**src/rtl/elevator_pkg.sv**
```systemverilog
// Shared floor/direction definitions for the elevator request front end and FSM.
// Floor 1 is index 0; direction bit is 1 for up.
package elevator_pkg;

   localparam int N_FLOORS = 4;
   localparam int FLOOR_W  = 2;

   localparam logic DIR_UP = 1'b1;
   localparam logic DIR_DN = 1'b0;

   typedef logic [FLOOR_W-1:0]  floor_t;
   typedef logic [N_FLOORS-1:0] fmask_t;

   localparam floor_t F1 = 2'd0;
   localparam floor_t F2 = 2'd1;
   localparam floor_t F3 = 2'd2;
   localparam floor_t F4 = 2'd3;

   function automatic fmask_t floor_onehot(input floor_t f);
      return fmask_t'(1) << f;
   endfunction

endpackage

```
**src/rtl/elevator_call_latch_if.sv**
```systemverilog
// Request/service link between the call latch (master) and the elevator FSM (slave).
// The FSM reports its floor and door-open pulse; the latch answers with the next target.
interface elevator_call_latch_if;
   import elevator_pkg::*;

   floor_t cur_floor;
   logic   svc_pulse;
   logic   req_valid;
   floor_t req_floor;
   logic   req_dir;

   modport master (input cur_floor, svc_pulse, output req_valid, req_floor, req_dir);
   modport slave  (output cur_floor, svc_pulse, input req_valid, req_floor, req_dir);

endinterface

```
**src/rtl/elevator_in_sync.sv**
```systemverilog
// Multi-stage synchroniser plus single-cycle edge detector for WIDTH asynchronous inputs.
// Edge appears STAGES cycles after the input changes; no backpressure, one pulse per transition.
module elevator_in_sync #(
   parameter int   WIDTH  = 4,
   parameter int   STAGES = 2,
   parameter logic IDLE   = 1'b0,
   parameter bit   FALL   = 1'b0
) (
   input  logic             clk,
   input  logic             rst,
   input  logic [WIDTH-1:0] din,
   output logic [WIDTH-1:0] edge_pulse
);

   logic [STAGES-1:0][WIDTH-1:0] sync_q, sync_d;
   logic [WIDTH-1:0]             prev_q, prev_d;
   logic [STAGES:0]              flush_q, flush_d;
   logic [WIDTH-1:0]             lvl;

   // flush_q masks edges until the chain has refilled after reset, so a level
   // already present when reset releases is taken as the new idle state.
   always_comb begin
      sync_d[0] = din;
      for (int i = 1; i < STAGES; i++) begin
         sync_d[i] = sync_q[i-1];
      end
      lvl     = sync_q[STAGES-1];
      prev_d  = lvl;
      flush_d = flush_q >> 1;
      if (FALL) begin
         edge_pulse = prev_q & ~lvl;
      end else begin
         edge_pulse = ~prev_q & lvl;
      end
      if (|flush_q) begin
         edge_pulse = '0;
      end
   end

   always_ff @(posedge clk) begin
      if (rst) begin
         for (int i = 0; i < STAGES; i++) begin
            sync_q[i] <= {WIDTH{IDLE}};
         end
         prev_q  <= {WIDTH{IDLE}};
         flush_q <= '1;
      end else begin
         sync_q  <= sync_d;
         prev_q  <= prev_d;
         flush_q <= flush_d;
      end
   end

endmodule

```
**src/rtl/elevator_call_latch.sv**
```systemverilog
// Latches cabin/hall calls from raw board inputs and picks the next target floor by SCAN.
// Input to pend_* in SYNC_STAGES+1 cycles, req_* one cycle later; no backpressure (level outputs).
module elevator_call_latch
   import elevator_pkg::*;
#(
   parameter int SYNC_STAGES = 2
) (
   input  logic                  CLOCK_50,
   input  logic                  rst,
   input  logic [N_FLOORS-1:0]   cab_key_n,
   input  logic [N_FLOORS-1:0]   hall_sw,
   elevator_call_latch_if.master req_if,
   output logic [N_FLOORS-1:0]   pend_cab,
   output logic [N_FLOORS-1:0]   pend_hall,
   output logic [N_FLOORS-1:0]   pend_any
);

   fmask_t cab_edge, hall_edge;
   fmask_t pend_cab_q, pend_cab_d;
   fmask_t pend_hall_q, pend_hall_d;
   fmask_t pa, clr;
   logic   req_valid_q, req_valid_d;
   floor_t req_floor_q, req_floor_d;
   logic   req_dir_q, req_dir_d;
   logic   any_above, any_below;
   floor_t lo_above, hi_below;

   elevator_in_sync #(.WIDTH(N_FLOORS), .STAGES(SYNC_STAGES), .IDLE(1'b1), .FALL(1'b1)) u_cab_sync (
      .clk        (CLOCK_50),
      .rst        (rst),
      .din        (cab_key_n),
      .edge_pulse (cab_edge)
   );

   elevator_in_sync #(.WIDTH(N_FLOORS), .STAGES(SYNC_STAGES), .IDLE(1'b0), .FALL(1'b0)) u_hall_sync (
      .clk        (CLOCK_50),
      .rst        (rst),
      .din        (hall_sw),
      .edge_pulse (hall_edge)
   );

   always_comb begin
      pa  = pend_cab_q | pend_hall_q;
      clr = req_if.svc_pulse ? floor_onehot(req_if.cur_floor) : '0;

      // An edge arriving with the door opening at that floor is already served.
      pend_cab_d  = (pend_cab_q  | cab_edge)  & ~clr;
      pend_hall_d = (pend_hall_q | hall_edge) & ~clr;

      any_above = 1'b0;
      lo_above  = F1;
      for (int f = N_FLOORS-1; f >= 0; f--) begin
         if (pa[f] && f > int'(req_if.cur_floor)) begin
            any_above = 1'b1;
            lo_above  = floor_t'(f);
         end
      end
      any_below = 1'b0;
      hi_below  = F1;
      for (int f = 0; f < N_FLOORS; f++) begin
         if (pa[f] && f < int'(req_if.cur_floor)) begin
            any_below = 1'b1;
            hi_below  = floor_t'(f);
         end
      end

      req_valid_d = |pa;
      req_floor_d = req_floor_q;
      req_dir_d   = req_dir_q;
      if (|pa) begin
         if (pa[req_if.cur_floor] && !req_if.svc_pulse) begin
            req_floor_d = req_if.cur_floor;
         end else if (req_dir_q == DIR_UP) begin
            if (any_above) begin
               req_floor_d = lo_above;
            end else if (any_below) begin
               req_dir_d   = DIR_DN;
               req_floor_d = hi_below;
            end
         end else begin
            if (any_below) begin
               req_floor_d = hi_below;
            end else if (any_above) begin
               req_dir_d   = DIR_UP;
               req_floor_d = lo_above;
            end
         end
      end
   end

   always_ff @(posedge CLOCK_50) begin
      if (rst) begin
         pend_cab_q  <= '0;
         pend_hall_q <= '0;
         req_valid_q <= 1'b0;
         req_floor_q <= F1;
         req_dir_q   <= DIR_UP;
      end else begin
         pend_cab_q  <= pend_cab_d;
         pend_hall_q <= pend_hall_d;
         req_valid_q <= req_valid_d;
         req_floor_q <= req_floor_d;
         req_dir_q   <= req_dir_d;
      end
   end

   assign pend_cab         = pend_cab_q;
   assign pend_hall        = pend_hall_q;
   assign pend_any         = pend_cab_q | pend_hall_q;
   assign req_if.req_valid = req_valid_q;
   assign req_if.req_floor = req_floor_q;
   assign req_if.req_dir   = req_dir_q;

endmodule

```
**src/flat_wrapper.sv**
```systemverilog
// flat-port wrapper written by rule: the top's interface ports become plain ports
module elevator_call_latch_flat import elevator_pkg::*;
#(
   parameter int SYNC_STAGES = 2
)
  (CLOCK_50, rst, cab_key_n, hall_sw, pend_cab, pend_hall, pend_any, req_if_cur_floor, req_if_svc_pulse, req_if_req_valid, req_if_req_floor, req_if_req_dir);
  elevator_call_latch_if req_if_i ();
  input  logic CLOCK_50;
  input  logic rst;
  input  logic [N_FLOORS-1:0] cab_key_n;
  input  logic [N_FLOORS-1:0] hall_sw;
  output logic [N_FLOORS-1:0] pend_cab;
  output logic [N_FLOORS-1:0] pend_hall;
  output logic [N_FLOORS-1:0] pend_any;
  input wire logic [$bits(req_if_i.cur_floor)-1:0] req_if_cur_floor;
  input wire logic [$bits(req_if_i.svc_pulse)-1:0] req_if_svc_pulse;
  output wire logic [$bits(req_if_i.req_valid)-1:0] req_if_req_valid;
  output wire logic [$bits(req_if_i.req_floor)-1:0] req_if_req_floor;
  output wire logic [$bits(req_if_i.req_dir)-1:0] req_if_req_dir;
  assign req_if_i.cur_floor = req_if_cur_floor;
  assign req_if_i.svc_pulse = req_if_svc_pulse;
  assign req_if_req_valid = req_if_i.req_valid;
  assign req_if_req_floor = req_if_i.req_floor;
  assign req_if_req_dir = req_if_i.req_dir;
  elevator_call_latch #(.SYNC_STAGES(SYNC_STAGES)) u_core (.CLOCK_50(CLOCK_50), .rst(rst), .cab_key_n(cab_key_n), .hall_sw(hall_sw), .req_if(req_if_i), .pend_cab(pend_cab), .pend_hall(pend_hall), .pend_any(pend_any));
endmodule
```
**config.mk**
```make
export PLATFORM = ihp-sg13g2
export DESIGN_NAME = elevator_call_latch_flat
export DESIGN_NICKNAME = d
export VERILOG_FILES = /design/src/rtl/elevator_pkg.sv /design/src/rtl/elevator_call_latch_if.sv /design/src/rtl/elevator_in_sync.sv /design/src/rtl/elevator_call_latch.sv /design/src/flat_wrapper.sv
export SDC_FILE = /design/constraint.sdc
export NUM_CORES = 1
export LEC_CHECK = 0
export BUFFER_PORTS_ARGS = -buffer_cell sg13g2_buf_2
export CAP_MARGIN = 5
export CORE_ASPECT_RATIO = 1.5
export CORE_MARGIN = 20
export CORE_UTILIZATION = 40
export DETAILED_ROUTE_END_ITERATION = 8
export PLACE_DENSITY = 0.61
export SLEW_MARGIN = 20
export SYNTH_ARGS = -nofsm -noshare
export SYNTH_HDL_FRONTEND = slang
export SYNTH_SLANG_ARGS = --single-unit
```
**constraint.sdc**
```tcl
create_clock -name CLOCK_50 -period 1.65 [get_ports CLOCK_50]
set_input_delay 0.165 -clock CLOCK_50 [delete_from_list [all_inputs] [get_ports CLOCK_50]]
set_output_delay 0.165 -clock CLOCK_50 [all_outputs]
set_load 0.005 [all_outputs]
```
==> key figures, run 1 <==
Run status
  • Status: finished clean

Timing
  • Hold_ws: 91.5 ps
  • Rel. slew slack: 88.9%
  • Slew Limit Fails: 0
  • Least-Margin Pin Slew: 278 ps
  • Tmin final: 1110 ps
  • Final period util: 67.2%
  • Final hold vios: 0
  • Final Setup Violations: 0
  • Sum Neg Setup Slack: 0 ps
  • RSZ-0062 raised after global routing: no
  • Max-fanout violation count: 0
  • Fmax: 902 MHz
  • Setup Skew: 4.62 ps

Worst setup path
  • CP max-delay cell: dfrbpq_1
  • Crit path capture type: flip-flop
  • Worst-path fanout max: 8
  • CP Cell Sequence: nor2_2, buf_1, inv_1, nor3_1, a22oi_1, nand2b_1, a221oi_1
  • Worst Path Arrival: 1190 ps
  • Delay-heaviest family, CP: simple AND/OR/NAND/NOR gates
  • CP peak stage delay: 200 ps
  • Worst Path Buf+Inv: 2
  • CP Class: flip-flop to flip-flop
  • Worst EP required: 1740 ps
  • Startpoint Class: flip-flop

Clock network
  • CTS tree: done
  • CTS clk-pin slew, worst paths: 40 ps
  • # resized after CTS: 0
  • CTS Buffer Depth: 2
  • Hold buffer count at CTS: 0
  • Worst-skew pair later-pin latency: 220 ps
  • Clk sinks: 39
  • CTS buffer count: 9
  • Root Buffer: buf_4
  • H-tree levels: 3
  • Setup Buffers After CTS: 0

Routing
  • Detailed Route Iter0 Violations: 58
  • Vias per inst: 5.14
  • Metal2 wire length: 3120 µm
  • Via count: 1290
  • Router iterations before antenna repair: 4
  • Routed Antenna Nets: 0
  • WL/cell: 20.2 µm
  • Metal3 wire len: 1860 µm
  • # DRC: 0
  • Metal4 wire length: 95 µm
  • Drt total wl: 5070 µm

Run
  • Max Cap Viol: 0

Placement
  • Port-buffer cells: 28
  • Placed insts: 241
  • Dpl hpwl: 3960 µm
  • GP Congestion: 0.483

Yosys
  • Syn_area_per_cell: 18.4 µm²
  • Synth unique cells: 27
  • Seq/Total Area, Yosys: 60.6%
  • Largest family of logic cells by synthesized area: simple AND/OR/NAND/NOR gates
  • Xor/xnor share of the synthesized area: 0%
  • Gate Count Post-Synth: 171
  • Simple-gate share of the synthesized area: 23.1%
  • Post-Syn Area: 0.00315 mm²
  • Synth warnings: 1
  • Post-synthesis register bit count: 39
  • Compound-cell area share of the yosys netlist: 12.0%
  • Post-synthesis mux area share: 0.575%

Floorplanning
  • Initial Utilization: 41.4%
  • Rows: 28
  • Die width: 112 µm
  • Boundary Pins: 29
  • Well Taps: 0
  • Die area: 0.0167 mm²
  • Core ar.: 0.00762 mm²
  • Die Ht: 149 µm

Power and ir drop
  • Pwr dens: 462 mW/mm²
  • Lkg Pwr: 250 nW
  • Switch Pwr: 0.258 mW
  • Design Power: 1.77 mW
  • Combinational fraction of design power: 5.0%
  • Clock share of power: 22.9%
  • Max VDD drop: 0.00345 V
  • Switching part of the total: 14.6%
  • Int Power: 1.51 mW
  • Flop pwr share: 72.1%

Layout
  • Fin nets: 265
  • # diodes: 0
  • Layout Cells excl Fill: 251
  • Fraction of layout cells with a size suffix above 1: 17.5%
  • Fillers: 456
  • Fin util: 50.3%
  • Area growth syn-to-layout: 21.5%

Global route
  • First-pass GRT wire length: 7750 µm
  • Vias in the first global route: 1206
  • Remaining global-route overflow: 0
  • GRT Util Overall: 4.52%
  • Initial antenna violation count: 0
  • Largest net degree at the start of global routing: 9

Worst hold path
  • Worst hold path type: input port to flip-flop
power groups by stage:
stage               clock (mW)  combinational (mW)  sequential (mW)
global placement             0              0.0878             1.29
CTS                      0.422              0.0881             1.28
floorplan                    0              0.0626             1.29
global route             0.456              0.0990             1.28
finish                   0.405              0.0885             1.28
detailed placement           0              0.0878             1.29
cells in the final DEF, fill, tap and decap left out, types with 4 or more instances in the layout:
| master | n |
|---|---|
| a21o_1 | 7 |
| a21oi_1 | 16 |
| a221oi_1 | 4 |
| buf_1 | 10 |
| buf_2 | 28 |
| buf_4 | 9 |
| dfrbpq_1 | 39 |
| inv_1 | 10 |
| nand3_1 | 4 |
| nor2_1 | 12 |
| nor2_2 | 4 |
| nor2b_1 | 22 |
| nor3_1 | 4 |
| o21ai_1 | 7 |
| or2_1 | 14 |
| tiehi | 39 |
per-stage QoR:
step	setup slack, ps	area (µm²)
floorplan	713	3430
global placement	431	3690
detailed placement	406	3690
CTS	539	3830
global route	409	3830
finish	542	3830
Yosys cell counts, drive strengths merged:
library cell	n	area share [%]
a221oi	4	1.8
nand3	4	1.2
nand2	3	0.69
mux2	1	0.58
and2	3	0.86
nor2b	24	7.1
inv	9	1.6
a22oi	2	0.69
nand4	1	0.35
o21ai	7	2.0
nand2b	3	0.86
tiehi	1	0.23
nor4	3	1.0
dfrbpq	39	61
nor3	5	1.7
or2	14	4.0
and3	2	0.81
nand3b	1	0.40
a21o	7	2.8
nor2	16	4.1
buf	6	2.0
a21oi	16	4.6
worst paths after layout:
check,from,endpoint,slack [ps],depth (start not counted)
worst min-delay path,hall_sw[1],u_core.u_hall_sync.sync_d[5],90,2
worst min register to register,u_core.u_hall_sync.sync_d[7],u_core.u_hall_sync.lvl[3],260,1
worst max register to register,u_core.pend_hall[0],u_core.req_if.req_floor[1],540,7
worst max-delay path,u_core.pend_hall[0],u_core.req_if.req_floor[1],540,7
metal layers:
metal | part of all wire (%) | global-route usage [%] | vias to the layer above
Metal5 | 0 | 0 | -
Metal4 | 1.9 | 0 | 0
Metal3 | 37 | 5.68 | 25
Metal2 | 61 | 13.4 | 533
Metal1 | - | - | 732
area by class of cell:
cell class	count	area, µm²	share of cell area [%]
Clock buffer	9	131	3.41
Timing Repair Buffer	38	327	8.53
Clock inverter	1	5.44	0.142
Sequential cell	39	1910	49.9
Tie cell	39	283	7.39
Multi-Input combinational cell	116	1120	29.4
Inverter	9	49.0	1.28
flip-flops by register name, summed over array words and instances, names as in the netlist:
name	flops
u_core.pend_cab	4
u_core.u_cab_sync.sync_d	4
u_core.req_if.req_valid	1
u_core.pend_hall	4
u_core.req_if.req_floor	2
u_core.u_cab_sync.prev_q	4
u_core.u_hall_sync.lvl	4
u_core.req_if.req_dir	1
u_core.u_hall_sync.sync_d	4
u_core.u_hall_sync.flush_q	3
u_core.u_hall_sync.prev_q	4
u_core.u_cab_sync.lvl	4
cell families after synthesis:
family / Yosys count
simple gates: 79
other cells: 1
buf+inv: 15
compound gates: 36
mux: 1
flops: 39
No activity file was read; power rests on OpenSTA's default activity.
==> run 2: changes to the inputs <==
--- a/config.mk
+++ b/config.mk
@@ -11,7 +11,7 @@
 export CORE_MARGIN = 20
 export CORE_UTILIZATION = 40
 export DETAILED_ROUTE_END_ITERATION = 8
-export PLACE_DENSITY = 0.61
+export PLACE_DENSITY = 0.63
 export SLEW_MARGIN = 20
 export SYNTH_ARGS = -nofsm -noshare
 export SYNTH_HDL_FRONTEND = slang
==> constraint.sdc (replaced) <==
create_clock -name CLOCK_50 -period 0.95 [get_ports CLOCK_50]
set_input_delay 0.095 -clock CLOCK_50 [delete_from_list [all_inputs] [get_ports CLOCK_50]]
set_output_delay 0.095 -clock CLOCK_50 [all_outputs]
set_load 0.005 [all_outputs]
==> key figures, run 2 (same netlist as run 1, synthesis figures left out) <==
Clock network
  • H-tree levels: 3 (unchanged)
  • CTS buffer count: 9 (unchanged)
  • Root Buffer: buf_4
  • Clk sinks: 39 (unchanged)
  • Worst-skew pair later-pin latency: 220 ps (about the same)
  • CTS tree: done
  • Hold buffer count at CTS: 0 (unchanged)
  • CTS clk-pin slew, worst paths: 40 ps (about the same)
  • CTS Buffer Depth: 2 (unchanged)

Layout
  • Area growth syn-to-layout: 38.6%
  • Commonest non-fill, non-tap cell in the layout: buf_1
  • Fin util: 57.3% (+7.1 points)
  • Layout Cells excl Fill: 306 (+22%)
  • Fraction of layout cells with a size suffix above 1: 22.2% (+4.7 points)
  • # diodes: 0 (unchanged)
  • Finished Cell Area: 0.00437 mm² (+14%)
  • Fin nets: 320 (+21%)
  • Most frequent cells in the layout: 56 x buf_1, 39 x tiehi, 32 x buf_2, 31 x dfrbpq_1, 22 x nor2b_1

Routing
  • Vias per inst: 4.83 (-6.1%)
  • Via count: 1477 (+14%)
  • WL/cell: 18.4 µm (-9.1%)
  • # DRC: 0 (unchanged)
  • Drt total wl: 5620 µm (+11%)
  • Router iterations before antenna repair: 4 (unchanged)
  • Detailed Route Iter0 Violations: 118 (+100%)
  • Routed Antenna Nets: 0 (unchanged)

Power and ir drop
  • Int Power: 2.65 mW (+75%)
  • Lkg Pwr: 226 nW (-9.9%)
  • Combinational fraction of design power: 5.9% (+0.9 points)
  • Max VDD drop: 0.00567 V (+64%)
  • Flop pwr share: 71.8% (-0.3 points)
  • Switching part of the total: 14.3% (-0.25 points)
  • Clock share of power: 22.3% (-0.6 points)
  • Design Power: 3.09 mW (+75%)
  • Pwr dens: 707 mW/mm² (+53%)
  • Switch Pwr: 0.442 mW (+72%)

Placement
  • Dpl hpwl: 4320 µm (+9.1%)
  • Placed Instance Area: 0.00402 mm² (+8.8%)
  • Port-buffer cells: 28 (unchanged)
  • Placed insts: 281 (+17%)
  • GP Congestion: 0.475 (-1.8%)

Global route
  • First-pass GRT wire length: 8960 µm (+16%)
  • GR peak layer: Metal2
  • Metal2 usage: 14.5% (+1.1 points)
  • GRT Util Overall: 5.04% (+0.52 points)
  • Remaining global-route overflow: 0 (unchanged)
  • Initial antenna violation count: 0 (unchanged)
  • Largest net degree at the start of global routing: 9 (unchanged)
  • Vias in the first global route: 1505 (+25%)
  • GR Util Metal3: 6.67% (+0.98 points)
  • GRT Metal4 Usage: 0% (unchanged)

Timing
  • RSZ-0062 raised after global routing: yes
  • Rel. slew slack: 89.2% (+0.27 points)
  • Hold_ws: 24.3 ps (-67.2 ps)
  • Tmin final: 1030 ps (-82.2 ps)
  • Slew Limit Fails: 0 (unchanged)
  • Setup Skew: 3.19 ps (-1.43 ps)
  • Final period util: 108% (+41 points)
  • Max-fanout violation count: 0 (unchanged)
  • Final Setup Violations: 4 (+4)
  • Least-Margin Pin Slew: 272 ps (-6.71 ps)
  • Fmax: 975 MHz (+8.0%)
  • Final hold vios: 0 (unchanged)
  • PnR worst setup slack: -76.0 ps (-618 ps)

Run status
  • Failing checks: setup timing
  • Status: finished with violations

Worst setup path
  • Worst-path fanout max: 5 (-3)
  • CP Class: flip-flop to flip-flop
  • Worst EP required: 1040 ps (-700 ps)
  • CP max-delay cell: dfrbpq_2
  • CP Cell Sequence: nor2_2, buf_2, buf_2, nand3b_1, a21o_1, a221oi_1, a221oi_1
  • Startpoint Class: flip-flop
  • Crit path capture type: flip-flop
  • CP peak stage delay: 190 ps (about the same)
  • Worst Path Arrival: 1120 ps (-70 ps)

Floorplanning
  • Die area: 0.0167 mm² (unchanged)
  • Core ar.: 0.00762 mm² (unchanged)
  • Die Ht: 149 µm (unchanged)
  • Die width: 112 µm (unchanged)
  • Rows: 28 (unchanged)
  • Boundary Pins: 29 (unchanged)
  • Well Taps: 0 (unchanged)
  • Initial Utilization: 41.4% (unchanged)

Worst hold path
  • Worst hold path type: input port to flip-flop

Run
  • Max Cap Viol: 0 (unchanged)
-- run 2: changes by cell type in the layout (fill, tap and decap cells not counted), sizes merged --
cell | before | now
buf | 47 | 102
-- run 2: area by class of cell --
type | instances | area (µm²)
tie | 39 | 283
clock inverter | 1 | 5.44
fill | 425 | 3250
clock buffer | 9 | 131
inverter | 9 | 54.4
timing repair buffer | 93 | 815
sequential | 39 | 1930
multi-input combinational | 116 | 1160
-- run 2: power by group through the flow --
stage               clock network, mW  logic (mW)  registers [mW]
floorplan                           0       0.109            2.24
global placement                    0       0.172            2.24
detailed placement                  0       0.172            2.24
CTS                             0.723       0.177            2.22
global route                    0.778       0.203            2.22
finish                          0.689       0.181            2.22
-- run 2: worst max-delay path: cells and delay by family, from the launching register on --
kind | cells | cell delay [ps]
AND/OR/NAND/NOR | 2 | 190
AO/OA/AOI/OAI | 3 | 370
flip-flops | 1 | 190
buffers and inverters | 2 | 150
-- run 2: timing repair --
| item | CTS | global route |
|---|---|---|
| pin swaps | 7 | 9 |
| setup buffers | 7 | 8 |
| resized for setup | 9 | 12 |
| setup endpoints to repair | 4 | 4 |
| endpoints found under the hold margin | 0 | 0 |
-- run 2: worst paths after layout --
check                               startpoint                      endpoint  slack, ps  cells after the start
setup / recovery            u_core.pend_cab[3]    u_core.req_if.req_floor[0]        -80                      7
setup reg to reg            u_core.pend_cab[3]    u_core.req_if.req_floor[0]        -80                      7
hold / removal                      hall_sw[3]  u_core.u_hall_sync.sync_d[7]         20                      2
hold reg to reg   u_core.u_hall_sync.sync_d[7]     u_core.u_hall_sync.lvl[3]        260                      1
-- run 2: stage by stage --
step	worst slack, ps	TNS (ps)
floorplan	12.7	0
global placement	-58.5	-148
detailed placement	-65.7	-149
CTS	-43.4	-130
global route	-128	-463
finish	-76.0	-154
-- run 2: metal layers --
layer   wire [µm]  vias up
Metal2       3460      600
Metal4        231        0
Metal3       1930       39
Metal1          -      838
Metal5          0        -
==> run 3: changes to the inputs <==
==> constraint.sdc (replaced) <==
create_clock -name CLOCK_50 -period 0.95 [get_ports CLOCK_50]
set_input_delay 0.0475 -clock CLOCK_50 [delete_from_list [all_inputs] [get_ports CLOCK_50]]
set_output_delay 0.0475 -clock CLOCK_50 [all_outputs]
set_load 0.005 [all_outputs]
==> key figures, run 3 (same netlist as run 1, synthesis figures left out) <==
Worst setup path
  • Worst-path fanout max: 7 (+2)
  • Crit path capture type: flip-flop
  • Worst EP required: 1040 ps (about the same)
  • Startpoint Class: flip-flop
  • Worst Path Arrival: 1110 ps (about the same)
  • CP Class: flip-flop to flip-flop

Clock network
  • CTS tree: done
  • Root Buffer: buf_4
  • H-tree levels: 3 (unchanged)
  • Clk sinks: 39 (unchanged)
  • CTS buffer count: 9 (unchanged)
  • Worst-skew pair later-pin latency: 220 ps (about the same)
  • CTS clk-pin slew, worst paths: 40 ps (about the same)
  • CTS Buffer Depth: 2 (unchanged)

Routing
  • Router iterations before antenna repair: 4 (unchanged)
  • Detailed Route Iter0 Violations: 70 (-41%)
  • WL/cell: 18.5 µm (+0.86%)
  • # DRC: 0 (unchanged)
  • Drt total wl: 5650 µm (+0.53%)
  • Via count: 1480 (+0.20%)
  • Vias per inst: 4.85 (+0.53%)
  • Routed Antenna Nets: 0 (unchanged)

Floorplanning
  • Boundary Pins: 29 (unchanged)
  • Rows: 28 (unchanged)
  • Die Ht: 149 µm (unchanged)
  • Initial Utilization: 41.4% (unchanged)
  • Die width: 112 µm (unchanged)
  • Die area: 0.0167 mm² (unchanged)
  • Core ar.: 0.00762 mm² (unchanged)
  • Well Taps: 0 (unchanged)

Power and ir drop
  • Clock share of power: 22.1% (-0.2 points)
  • Lkg Pwr: 225 nW (-0.37%)
  • Pwr dens: 708 mW/mm² (+0.19%)
  • Max VDD drop: 0.00740 V (+30%)
  • Combinational fraction of design power: 6.7% (+0.8 points)
  • Design Power: 3.11 mW (+0.81%)
  • Int Power: 2.66 mW (+0.66%)
  • Flop pwr share: 71.2% (-0.6 points)
  • Switching part of the total: 14.4% (+0.12 points)
  • Switch Pwr: 0.449 mW (+1.7%)

Global route
  • Vias in the first global route: 1425 (-5.3%)
  • Remaining global-route overflow: 0 (unchanged)
  • GR Util Metal3: 5.88% (-0.79 points)
  • Largest net degree at the start of global routing: 9 (unchanged)
  • First-pass GRT wire length: 8810 µm (-1.6%)
  • Initial antenna violation count: 0 (unchanged)
  • GRT Util Overall: 4.99% (-0.050 points)
  • Metal2 usage: 15.3% (+0.82 points)
  • GR peak layer: Metal2
  • GRT Metal4 Usage: 0% (unchanged)

Layout
  • Fraction of layout cells with a size suffix above 1: 20.7% (-1.6 points)
  • Commonest non-fill, non-tap cell in the layout: buf_1
  • # diodes: 0 (unchanged)
  • Most frequent cells in the layout: 47 x buf_1, 39 x tiehi, 35 x dfrbpq_1, 34 x buf_2, 22 x nor2b_1
  • Fin nets: 319 (-0.31%)
  • Area growth syn-to-layout: 39.4%
  • Fillers: 419 (-1.4%)

Timing
  • Slew Limit Fails: 0 (unchanged)
  • Hold_ws: 12.7 ps (-11.6 ps)
  • Setup Skew: 2.10 ps (-1.09 ps)
  • Max-fanout violation count: 0 (unchanged)
  • Final Setup Violations: 3 (-1)
  • PnR worst setup slack: -75.4 ps (+0.680 ps)
  • Rel. slew slack: 88.9% (-0.27 points)
  • Final period util: 108% (about the same)
  • Fmax: 975 MHz (about the same)
  • Tmin final: 1030 ps (-0.680 ps)
  • Least-Margin Pin Slew: 279 ps (+6.85 ps)
  • Final hold vios: 0 (unchanged)
  • RSZ-0062 raised after global routing: yes

Run status
  • Failing checks: setup timing
  • Status: finished with violations

Placement
  • Dpl hpwl: 4430 µm (+2.6%)
  • GP Congestion: 0.475 (about the same)
  • Port-buffer cells: 28 (unchanged)

Worst hold path
  • Worst hold path type: input port to flip-flop

Run
  • Max Cap Viol: 0 (unchanged)
run 3: cell types whose count changed in the layout (fill, tap and decap cells not counted), sizes merged:
cell / delta
buf: -9
dlygate4sd3: +8
run 3: path summary, 6_finish.rpt:
path / slack [ps] / startpoint / end / cells past startpoint
max: -80 / u_core.pend_cab[3] / u_core.req_if.req_floor[0] / 6
min reg2reg: 260 / u_core.u_hall_sync.sync_d[6] / u_core.u_hall_sync.lvl[2] / 1
min: 10 / rst / u_core.u_hall_sync.prev_q[1] / 2
max reg2reg: -80 / u_core.pend_cab[3] / u_core.req_if.req_floor[0] / 6
run 3: routing by layer:
metal   vias up  wire (µm)
Metal1      843          -
Metal2      604       3530
Metal3       33       1950
Metal5        -          0
Metal4        0        175
run 3: power by group through the flow:
| stage | combinational [mW] | clock, mW | sequential [mW] |
|---|---|---|---|
| 2_1_floorplan | 0.109 | 0 | 2.24 |
| 3_3_place_gp | 0.176 | 0 | 2.24 |
| 3_5_place_dp | 0.177 | 0 | 2.24 |
| 4_1_cts | 0.203 | 0.722 | 2.22 |
| 5_1_grt | 0.228 | 0.783 | 2.22 |
| 6_report | 0.207 | 0.689 | 2.22 |
run 3: critical path, stage by stage (launching register included):
cell and delay (ps):
dfrbpq_1 190, nor2_2 70, buf_1 80, nand3b_1 100, a21o_1 120, a221oi_1 220, a221oi_1 110
run 3: cell type report:
cell class	instances	area, µm²	area share, %
clock inverter	1	5.44	0.124
tie	39	283	6.44
multi-input combinational	116	1160	26.3
inverter	9	50.8	1.16
clock buffer	9	131	2.97
timing repair buffer	92	851	19.4
sequential	39	1920	43.6
run 3: per-stage QoR:
stage | TNS (ps) | cells | cell area (µm²) | setup WS (ps) | utilization (%)
6_report | -138 | 305 | 4400 | -75.4 | 57.7
4_1_cts | -106 | 303 | 4370 | -50.1 | 57.4
5_1_grt | -369 | 305 | 4400 | -125 | 57.7
3_3_place_gp | -160 | 277 | 4000 | -98.1 | 52.4
3_5_place_dp | -184 | 277 | 4000 | -107 | 52.4
2_1_floorplan | 0 | 209 | 3430 | 12.7 | -
run 3: timing repair:
item | in CTS | in global routing
pin swaps | 13 | 5
setup buffers | 8 | 3
hold buffers | 8 | 0
gates resized for setup | 11 | 3
endpoints found under the hold margin | 8 | 0
setup endpoints to repair | 3 | 6
